`src/rtl/c17_seq_pkg.sv`:
```
// Shared types and constants for the c17 stimulus/compare sequencer.
package c17_seq_pkg;

  localparam int VEC_W = 5;  // {N1,N2,N3,N6,N7}
  localparam int OUT_W = 2;  // {N22_reg,N23_reg}

  typedef enum logic [1:0] {
    IDLE  = 2'd0,
    APPLY = 2'd1,
    DRAIN = 2'd2,
    DONE  = 2'd3
  } state_t;

  // Travels alongside each applied vector so the compare knows which
  // registered outputs belong to a real vector and which one it was.
  typedef struct packed {
    logic             valid;
    logic [VEC_W-1:0] vector;
  } tag_t;

  // Per-output disagreement between the golden and faulty instances.
  function automatic logic [OUT_W-1:0] out_diff(input logic [OUT_W-1:0] golden,
                                                input logic [OUT_W-1:0] faulty);
    return golden ^ faulty;
  endfunction

endpackage

```
`src/rtl/c17_seq_tagpipe.sv`:
```
// LATENCY-deep delay line for (valid, vector) tags, matching the register
// latency of the c17 wrappers so each compare sees its own vector.
module c17_seq_tagpipe
  import c17_seq_pkg::*;
#(
  parameter int LATENCY = 2
) (
  input  logic CLK,
  input  logic RST_N,
  input  tag_t tag_in,
  output tag_t tag_out
);

  genvar gi;
  generate
    for (gi = 0; gi < LATENCY; gi++) begin : g_stage
      tag_t stage_reg;
      if (gi == 0) begin : g_head
        // First stage samples the tag of the vector currently on vec.
        always_ff @(posedge CLK or negedge RST_N) begin
          if (!RST_N) stage_reg <= '0;
          else        stage_reg <= tag_in;
        end
      end else begin : g_tail
        // Later stages shift the tag one cycle further.
        always_ff @(posedge CLK or negedge RST_N) begin
          if (!RST_N) stage_reg <= '0;
          else        stage_reg <= g_stage[gi-1].stage_reg;
        end
      end
    end
  endgenerate

  assign tag_out = g_stage[LATENCY-1].stage_reg;

endmodule

```
`src/rtl/c17_test_sequencer.sv`:
```
// Walks all input vectors through a golden and a fault-injected c17 pair,
// compares their registered outputs and accumulates campaign results.
module c17_test_sequencer
  import c17_seq_pkg::*;
#(
  parameter int NUM_VECTORS = 32,
  parameter int LATENCY     = 2,
  parameter int CNT_W       = 16
) (
  input  logic             CLK,
  input  logic             RST_N,
  input  logic             start,
  output logic             busy,
  output logic             done,
  output logic [VEC_W-1:0] vec,
  input  logic [OUT_W-1:0] golden_out,
  input  logic [OUT_W-1:0] dut_out,
  output logic [CNT_W-1:0] err_count,
  output logic [VEC_W-1:0] first_err_vec,
  output logic             first_err_valid,
  output logic [OUT_W-1:0] mismatch_mask
);

  localparam logic [VEC_W-1:0] LAST_VEC   = VEC_W'(NUM_VECTORS - 1);
  localparam logic [2:0]       LAST_DRAIN = 3'(LATENCY - 1);

  state_t           state_reg, state_next;
  logic [VEC_W-1:0] issue_cnt_reg;
  logic [2:0]       drain_cnt_reg;

  logic [CNT_W-1:0] err_count_reg;
  logic [VEC_W-1:0] first_err_vec_reg;
  logic             first_err_valid_reg;
  logic [OUT_W-1:0] mismatch_mask_reg;

  tag_t             tag_in, tag_out;
  logic [OUT_W-1:0] diff;
  logic             mismatch;
  logic             accept;

  // State register.
  always_ff @(posedge CLK or negedge RST_N) begin
    if (!RST_N) state_reg <= IDLE;
    else        state_reg <= state_next;
  end

  // Next-state logic: one pass over the vectors, then drain the pipeline.
  always_comb begin
    state_next = state_reg;
    unique case (state_reg)
      IDLE:    if (start) state_next = APPLY;
      APPLY:   if (issue_cnt_reg == LAST_VEC) state_next = DRAIN;
      DRAIN:   if (drain_cnt_reg == LAST_DRAIN) state_next = DONE;
      DONE:    state_next = IDLE;
      default: state_next = IDLE;
    endcase
  end

  // Output decode; vec is forced to zero outside APPLY.
  always_comb begin
    busy = 1'b0;
    done = 1'b0;
    vec  = '0;
    unique case (state_reg)
      APPLY:   begin busy = 1'b1; vec = issue_cnt_reg; end
      DRAIN:   busy = 1'b1;
      DONE:    done = 1'b1;
      default: ;
    endcase
  end

  // Issue and drain counters; the issue counter holds on the last vector
  // instead of wrapping, and both restart from zero outside their state.
  always_ff @(posedge CLK or negedge RST_N) begin
    if (!RST_N) begin
      issue_cnt_reg <= '0;
      drain_cnt_reg <= '0;
    end else begin
      if (state_reg == APPLY) begin
        if (issue_cnt_reg != LAST_VEC) issue_cnt_reg <= issue_cnt_reg + VEC_W'(1);
      end else begin
        issue_cnt_reg <= '0;
      end
      if (state_reg == DRAIN) drain_cnt_reg <= drain_cnt_reg + 3'd1;
      else                    drain_cnt_reg <= '0;
    end
  end

  assign tag_in.valid  = (state_reg == APPLY);
  assign tag_in.vector = vec;

  c17_seq_tagpipe #(
    .LATENCY (LATENCY)
  ) u_tagpipe (
    .CLK     (CLK),
    .RST_N   (RST_N),
    .tag_in  (tag_in),
    .tag_out (tag_out)
  );

  assign accept   = (state_reg == IDLE) && start;
  assign diff     = out_diff(golden_out, dut_out);
  assign mismatch = tag_out.valid && (|diff);

  // Result accumulation: cleared on start accept, updated on tagged
  // mismatches only; the counter saturates rather than wrapping.
  always_ff @(posedge CLK or negedge RST_N) begin
    if (!RST_N) begin
      err_count_reg       <= '0;
      first_err_vec_reg   <= '0;
      first_err_valid_reg <= 1'b0;
      mismatch_mask_reg   <= '0;
    end else if (accept) begin
      err_count_reg       <= '0;
      first_err_vec_reg   <= '0;
      first_err_valid_reg <= 1'b0;
      mismatch_mask_reg   <= '0;
    end else if (mismatch) begin
      if (err_count_reg != {CNT_W{1'b1}}) err_count_reg <= err_count_reg + CNT_W'(1);
      mismatch_mask_reg <= mismatch_mask_reg | diff;
      if (!first_err_valid_reg) begin
        first_err_vec_reg   <= tag_out.vector;
        first_err_valid_reg <= 1'b1;
      end
    end
  end

  assign err_count       = err_count_reg;
  assign first_err_vec   = first_err_vec_reg;
  assign first_err_valid = first_err_valid_reg;
  assign mismatch_mask   = mismatch_mask_reg;

endmodule

```
`config.mk`:
```
export PLATFORM = ihp-sg13g2
export DESIGN_NAME = c17_test_sequencer
export DESIGN_NICKNAME = d
export VERILOG_FILES = /design/src/rtl/c17_seq_pkg.sv /design/src/rtl/c17_seq_tagpipe.sv /design/src/rtl/c17_test_sequencer.sv
export SDC_FILE = /design/constraint.sdc
export NUM_CORES = 1
export LEC_CHECK = 0
export ABC_AREA = 1
export BUFFER_PORTS_ARGS = -buffer_cell sg13g2_buf_2
export CORE_MARGIN = 17
export CORE_UTILIZATION = 45
export DETAILED_ROUTE_END_ITERATION = 6
export PLACE_DENSITY = 0.68
export SYNTH_ARGS = -nofsm -noshare
export SYNTH_HDL_FRONTEND = slang
export SYNTH_SLANG_ARGS = --single-unit
```
`constraint.sdc`:
```
create_clock -name CLK -period 1.6 [get_ports CLK]
set_input_delay 0.08 -clock CLK [delete_from_list [all_inputs] [get_ports CLK]]
set_output_delay 0.08 -clock CLK [all_outputs]
set_load 0.02 [all_outputs]
```
==> qor.csv, run 1 <==
metric,value,unit
status,completed,
rsz0062_at_grt,yes,
clock_path_buffers,2,
crit_type,flop to flop,
ir_drop,6.75,mV
io_pins,38,
antenna_cells,0,
cpPeakStageDelay,0.20,ns
post-place-ws,0.0466,ns
multi_input_area,1350,µm²
ys_seq_area_share,58.1,%
cp_slowest_cell,dfrbpq_2,
layout.nets,328,
grt_max_degree,9,
crit_path_frequent_cell,nand2_2,
synth_warnings,1,
antenna_found_initial,0,
hold_viol,0,
power_density,782,nW/µm²
min_path_type,input pin to asynchronous set/reset pin,
drive_gt1_share,23.1,%
cts-root-buf,buf_4,
tightest_slew,0.238,ns
area_delta_synth_final,17.6,%
drcViolationCount,0,
crit_family,simple AND/OR/NAND/NOR gates,
grt_usage,5.39,%
regArea,2260,µm²
die_area,16100,µm²
syn-cell-area,3880,µm²
critPathBufInv,1,
synth_nets,256,
worstReg2RegEnd,err_count[3],
clk_latency,0.23,ns
die_w,127,µm
grt_pass1_vias,1708,
core_area,8360,µm²
numClockSinks,46,
period_minus_slack,1.56,ns
worst_hold_slack,0.0683,ns
startpoint,err_count[0],
cts.htree.levels,3,
cp_cell_sequence,"nand2_2, nor3_2, nand4_1, nor3_2, nand4_1, nor3_2, nand3_1, nand2_2, buf_8, nand2_2, nand2_2",
ys_ff_latch,46,
ant_nets,0,
cp_max_fo,8,
largest_reg_flops,16,
fin_ws,0.0388,ns
ff2ff_path_depth,11,
report.final.slew_viol_count,0,
cap_violations,0,
finalSetupViolCount,0,
wl,6060,µm
place_congestion,0.470,
required,1.71,ns
drt_iter0_drc,68,
die_h,127,µm
numCtsBuffers,9,
fmax,641,MHz
leakagePower,0.258,µW
syn_avg_cell_area,15.6,µm²
taps,0,
grt_pass1_wl,9650,µm
layout_common_cells,"dfrbpq_1, inv_1, buf_2, nand2_1",
worst_ep_arrival_time,1.67,ns
initial_core_util,46.4,%
vias,1676,
row_count,24,
fin_crit_sh,97.6,%
io_buffers,37,
cts_tree,done,
via_per_inst,5.22,
worstSetupStartpointType,flop,
yosys.cell_types.count,18,
drtPass1Iterations,4,
skew,0.00641,ns
grt_overflow,0,
slew_headroom,90.5,%
endpoint_kind,flop,
final_common_cell,dfrbpq_1,
r2r_setup_slack,0.04,ns
syn_inst,249,
post-dp-hpwl,4540,µm
total_power,3570,µW
drv_fanout,0,
reg2reg_from,err_count[0],
clk_pin_slew,0.05,ns
fillers,472,
post_drt_wl_per_cell,18.9,µm
## cell usage after synthesis (all sizes together)
master	instances	area, µm²
nand2b	4	36.3
o21ai	11	99.8
buf	10	90.7
a21o	1	12.7
a21oi	6	54.4
nor2b	4	36.3
nand3	17	154
nand2	56	450
inv	39	212
nand4	2	21.8
xor2	1	14.5
nor3	20	210
dfrbpq	46	2250
nor2	32	232
## through the flow
| step | utilization (%) | area [µm²] | std cells | TNS [ns] |
|---|---|---|---|---|
| after detailed placement | 51.4 | 4300 | 298 | 0 |
| after floorplan | - | 3880 | 249 | 0 |
| final | 54.6 | 4560 | 321 | 0 |
| after global routing | 54.6 | 4560 | 321 | -0.977 |
| after CTS | 53.1 | 4440 | 309 | 0 |
| after global placement | 51.4 | 4300 | 298 | 0 |
## layout make-up
type                    count  area share [%]
inverters                  39            4.65
repair buffers             71            13.2
flip-flops and latches     46            49.5
clock inverters             2           0.239
clock buffers               9            2.86
multi-input cells         154            29.6
## repair_timing
item | 4_1_cts | 5_1_grt
hold buffers | 0 | 0
setup buffers | 0 | 12
setup endpoints to repair | 0 | 15
hold endpoints to repair | 0 | 0
gates resized for setup | 0 | 11
## metal layers
metal	GRT usage, %	vias up	wire length [µm]
Metal3	8.65	7	2570
Metal1	-	955	-
Metal2	13.5	714	3470
Metal4	0	0	23
Metal5	0	-	0
## power breakdown
part	total (µW)	switching, µW	internal (µW)
logic	994	605	388
clock network	451	241	210
registers	2120	140	1980
total	3570	985	2580
## worst reg2reg max path: cells and delay by family (launching register included)
| family | cells | stage delay, ns |
|---|---|---|
| AND/OR/NAND/NOR | 10 | 1.14 |
| flip-flops | 1 | 0.20 |
| buffers and inverters | 1 | 0.12 |
## logic make-up (layout without fill, tap and decap cells)
kind of cell | after synthesis | count (layout) | synth area share, %
buf+inv | 49 | 121 | 7.81
compound gates | 18 | 18 | 4.30
xor+xnor | 1 | 1 | 0.374
simple gates | 135 | 135 | 29.4
flops | 46 | 46 | 58.1
## worst max path at each step
stage	endpoint	slack, ns	cells past startpoint
after global routing	err_count[12]	-0.09	11
after detailed placement	err_count[3]	0.05	11
final	err_count[3]	0.04	11
after CTS	err_count[3]	0.02	11
after floorplan	err_count[9]	0.03	11
after global placement	err_count[4]	0.14	11
Power figures use the tool's default switching activity.
==> run 2: changes to the inputs <==
--- a/config.mk
+++ b/config.mk
@@ -10,7 +10,7 @@
 export CORE_MARGIN = 17
 export CORE_UTILIZATION = 45
 export DETAILED_ROUTE_END_ITERATION = 6
-export PLACE_DENSITY = 0.68
+export PLACE_DENSITY = 0.76
 export SYNTH_ARGS = -nofsm -noshare
 export SYNTH_HDL_FRONTEND = slang
 export SYNTH_SLANG_ARGS = --single-unit
==> constraint.sdc (replaced) <==
create_clock -name CLK -period 1.6 [get_ports CLK]
set_input_delay 0.32 -clock CLK [delete_from_list [all_inputs] [get_ports CLK]]
set_output_delay 0.32 -clock CLK [all_outputs]
set_load 0.02 [all_outputs]
==> run 2 against run 1 <==
The run now ends with setup timing unresolved. Critical endpoint is now err_count[2]. Power rose by 0.74%. Via count grew 5.1%. Fmax fell by 3.6%. Critical path depth did not move. Sequential share of layout area shrank 0.96 points. Sequential power barely moved.
==> qor.csv, run 2 (same netlist as run 1, synthesis figures left out) <==
metric,value,unit
die_area,16100,µm²
rsz0062_at_grt,yes,
slew_headroom,90.6,%
crit_type,flop to flop,
crit_end,err_count[2],
drcViolationCount,0,
hold_viol,0,
cap_violations,0,
grt_overflow,0,
place_congestion,0.467,
grt_pass1_vias,1709,
period_minus_slack,1.62,ns
drv_fanout,0,
numClockSinks,46,
endpoint_kind,flop,
cts_tree,done,
ant_nets,0,
leakagePower,0.256,µW
drive_gt1_share,23.5,%
ir_drop,3.67,mV
finalSetupViolCount,1,
io_buffers,37,
fin_crit_sh,101,%
layout_common_cells,"nand2_1, dfrbpq_1, inv_1, buf_2, buf_1",
cts_hold_buf,0,
fin_setup_tns,-0.0187,ns
worstReg2RegEnd,err_count[2],
core_area,8360,µm²
report.final.slew_viol_count,0,
post_drt_wl_per_cell,20.2,µm
required,1.71,ns
largest_reg_flops,16,
io_pins,38,
antenna_cells,0,
numCtsBuffers,9,
fmax,618,MHz
fin_ws,-0.0187,ns
clk_pin_slew,0.05,ns
layout.nets,335,
cts-root-buf,buf_4,
antenna_found_initial,0,
clock_path_buffers,2,
tightest_slew,0.235,ns
drt_iter0_drc,92,
cp_max_fo,8,
worst_hold_slack,0.194,ns
status,"complete, but fails checks",
clk_latency,0.23,ns
row_count,24,
final_common_cell,nand2_1,
ff2ff_path_depth,11,
via_per_inst,5.37,
taps,0,
grt_max_degree,9,
r2r_setup_slack,-0.02,ns
grt_pass1_wl,10400,µm
die_w,127,µm
die_h,127,µm
reg2reg_from,err_count[0],
wl,6640,µm
startpoint,err_count[0],
worst_ep_arrival_time,1.73,ns
area_delta_synth_final,20.0,%
initial_core_util,46.4,%
cts.htree.levels,3,
vias,1762,
skew,0.00459,ns
worstSetupStartpointType,flop,
violations,setup timing,
power_density,771,nW/µm²
grt_usage,5.88,%
post-dp-hpwl,4860,µm
drtPass1Iterations,4,
min_path_type,flop to flop,
[run 2: per-layer routing]
layer   vias to the layer above  part of all wire (%)  GRT usage (%)  wire length (µm)
Metal5                        -                     0              0                 0
Metal4                        0                   1.4              0                95
Metal3                       18                    41           8.60              2700
Metal2                      768                    58           15.8              3850
Metal1                      976                     -              -                 -
[run 2: metrics by stage]
stage / utilization, % / power [µW] / area [µm²] / std cells / setup WS [ns]
floorplan: - / 2740 / 3880 / 249 / 0.0260
global placement: 51.4 / 3060 / 4290 / 299 / 0.118
detailed placement: 51.4 / 3090 / 4290 / 299 / 0.0370
CTS: 53.1 / 3530 / 4440 / 310 / 0.00162
global route: 55.7 / 3790 / 4660 / 328 / -0.126
finish: 55.7 / 3590 / 4660 / 328 / -0.0187
[run 2: critical path: stages, from the launching register on]
cell and delay [ns]:
dfrbpq_2 0.20, nand2_2 0.08, nor3_2 0.11, nand4_1 0.18
nor3_2 0.14, nand4_1 0.16, nor3_2 0.14, nand3_1 0.17
buf_2 0.14, buf_8 0.09, nand3_1 0.04, nand2_1 0.07
[run 2: final cells by class]
| cell class | count | area [µm²] |
|---|---|---|
| sequential | 46 | 2260 |
| fill | 466 | 3710 |
| multi-input combinational | 154 | 1340 |
| clock inverter | 2 | 10.9 |
| inverter | 39 | 212 |
| clock buffer | 9 | 131 |
| timing repair buffer | 78 | 704 |
[run 2: how the worst min path moves through the flow]
stage | startpoint | end | slack [ns] | cells after the start
after floorplan | u_tagpipe.g_stage[0].stage_reg[0] | u_tagpipe.tag_out[0] | 0.18 | 0
after global placement | u_tagpipe.g_stage[0].stage_reg[0] | u_tagpipe.tag_out[0] | 0.18 | 0
after detailed placement | u_tagpipe.g_stage[0].stage_reg[4] | u_tagpipe.tag_out[4] | 0.18 | 0
after CTS | u_tagpipe.g_stage[0].stage_reg[3] | u_tagpipe.tag_out[3] | 0.20 | 0
after global routing | u_tagpipe.g_stage[0].stage_reg[1] | u_tagpipe.tag_out[1] | 0.20 | 0
final | u_tagpipe.g_stage[0].stage_reg[3] | u_tagpipe.tag_out[3] | 0.19 | 0
[run 2: timing repair]
| action | in CTS | in global routing |
|---|---|---|
| resized for setup | 0 | 19 |
| setup buffers | 0 | 29 |
| setup endpoints to repair | 0 | 16 |
[run 2: power breakdown]
group | switching (µW) | internal (µW)
Combinational | 623 | 395
Clock | 234 | 210
Sequential | 146 | 1980
Total | 1000 | 2590
==> run 3: changes to the inputs <==
--- a/config.mk
+++ b/config.mk
@@ -7,10 +7,13 @@
 export LEC_CHECK = 0
 export ABC_AREA = 1
 export BUFFER_PORTS_ARGS = -buffer_cell sg13g2_buf_2
+export CAP_MARGIN = 5
 export CORE_MARGIN = 17
 export CORE_UTILIZATION = 45
 export DETAILED_ROUTE_END_ITERATION = 6
 export PLACE_DENSITY = 0.76
+export SETUP_SLACK_MARGIN = 0.3
+export SKIP_CTS_REPAIR_TIMING = 1
 export SYNTH_ARGS = -nofsm -noshare
 export SYNTH_HDL_FRONTEND = slang
 export SYNTH_SLANG_ARGS = --single-unit
==> run 3 against run 2 <==
The flow still finishes with violations (setup timing). Sequential share of layout area decreased by 0.58 points. Sequential power about the same. First-iteration DRC count increased by 25%. Hold slack improved by 0.0032 ns. Global-route usage decreased by 0.16 points. Worst setup slack improved by 0.014 ns. Non-clock buffer count decreased by 6. Final area increased by 1.3%. Critical path type unchanged. Clock-buffer cell count increased by 5. Critical endpoint is now err_count[14]. Flip-flop and latch count unchanged. Clock skew increased by 0.0030 ns. Die area unchanged.
==> qor.csv, run 3 (same netlist as run 1, synthesis figures left out) <==
metric,value,unit
fin_crit_sh,100,%
layout.nets,329,
cts-root-buf,buf_4,
fin_area,4720,µm²
drtPass1Iterations,4,
die_h,127,µm
rsz0062_at_grt,yes,
grt_pass1_wl,10100,µm
fillers,472,
via_per_inst,5.39,
tightest_slew,0.208,ns
initial_core_util,46.4,%
layout_common_cells,"dfrbpq_1, inv_1, buf_2, buf_1, nand2_1",
post-dp-hpwl,4750,µm
fmax,623,MHz
wl,6660,µm
cp_max_fo,4,
finalSetupViolCount,1,
cap_violations,0,
report.final.slew_viol_count,0,
largest_reg_flops,16,
dp.cells,300,
skew,0.00758,ns
numClockSinks,46,
clk_latency,0.23,ns
place_congestion,0.466,
grt_usage,5.72,%
crit_type,flop to flop,
drive_gt1_share,28.7,%
post_drt_wl_per_cell,20.4,µm
finalNonFillerCells,327,
leakagePower,0.252,µW
period_minus_slack,1.60,ns
crit_path_frequent_cell,nor3_2,
cp.depth,12,
hold_viol,0,
antenna_found_initial,0,
status,"complete, but fails checks",
drt_iter0_drc,115,
cpPeakStageDelay,0.21,ns
post-place-ws,0.00106,ns
fin_ws,-0.00461,ns
worstSetupStartpointType,flop,
power_density,791,nW/µm²
grt_pass1_vias,1710,
die_area,16100,µm²
core_area,8360,µm²
ant_nets,0,
grt_overflow,0,
row_count,24,
endpoint_kind,flop,
min_path_type,flop to flop,
ir_drop,7.81,mV
regArea,2260,µm²
die_w,127,µm
worst_hold_slack,0.197,ns
critPathBufInv,1,
io_buffers,37,
clk_pin_slew,0.05,ns
cp_slowest_cell,dfrbpq_2,
vias,1764,
ff2ff_path_depth,12,
drcViolationCount,0,
drv_fanout,0,
clock_path_buffers,2,
area_delta_synth_final,21.6,%
min_path_cells,0,
antenna_cells,0,
taps,0,
numCtsBuffers,9,
violations,setup timing,
multi_input_area,1400,µm²
cp_cell_sequence,"nand2_2, nor3_2, nand4_1, nor3_2, buf_2, nand3_1, nor3_2, nand3_1, nor2_2, nor2_2, nand2_2, nand2_1",
grt_max_degree,9,
io_pins,38,
final_common_cell,dfrbpq_1,
cts.htree.levels,3,
required,1.72,ns
worst_ep_arrival_time,1.72,ns
cts_tree,done,
crit_family,simple AND/OR/NAND/NOR gates,
slew_headroom,91.7,%
place_area,4330,µm²
## run 3: cell types whose count changed in the layout (fill, tap and decap cells not counted), moves of 2 or more
cell / change
nor2_1: -2
nor2_2: +2
nand2_1: -11
nand2_2: +11
## run 3: worst register-to-register path, stage by stage (launching register included)
cell and delay (ns):
dfrbpq_2 0.21, nand2_2 0.07, nor3_2 0.11, nand4_1 0.16
nor3_2 0.12, buf_2 0.12, nand3_1 0.11, nor3_2 0.17
nand3_1 0.17, nor2_2 0.10, nor2_2 0.06, nand2_2 0.04
nand2_1 0.04
## run 3: path summary, 6_finish.rpt
path	start	to	slack (ns)
max	err_count[0]	err_count[14]	-0.005
min	u_tagpipe.g_stage[0].stage_reg[3]	u_tagpipe.tag_out[3]	0.20
max reg2reg	err_count[0]	err_count[14]	-0.005
min reg2reg	u_tagpipe.g_stage[0].stage_reg[3]	u_tagpipe.tag_out[3]	0.20
max in group asynchronous	RST_N	first_err_vec[0]	0.82
min in group asynchronous	RST_N	err_count[7]	0.25
## run 3: routing by layer
| layer | vias up | GRT usage, % | wire [µm] |
|---|---|---|---|
| Metal1 | 955 | - | - |
| Metal2 | 768 | 15.1 | 3800 |
| Metal3 | 41 | 8.60 | 2690 |
| Metal4 | 0 | 0 | 170 |
| Metal5 | - | 0 | 0 |
## run 3: layout make-up
class | instances | share of cell area [%]
timing repair buffer | 72 | 14.1
clock inverter | 2 | 0.231
multi-input combinational | 154 | 29.6
inverter | 39 | 4.54
sequential | 46 | 48.0
clock buffer | 14 | 3.54
## run 3: through the flow
stage | total power (µW) | TNS [ns] | utilization (%)
3_3_place_gp | 3100 | 0 | 51.8
4_1_cts | 3610 | -0.176 | 53.9
6_report | 3730 | -0.00461 | 56.4
3_5_place_dp | 3120 | 0 | 51.8
2_1_floorplan | 2750 | 0 | -
5_1_grt | 3930 | -2.29 | 56.4
## run 3: power breakdown
group	switching, µW	internal [µW]
sequential	150	1980
clock	252	245
combinational	645	452
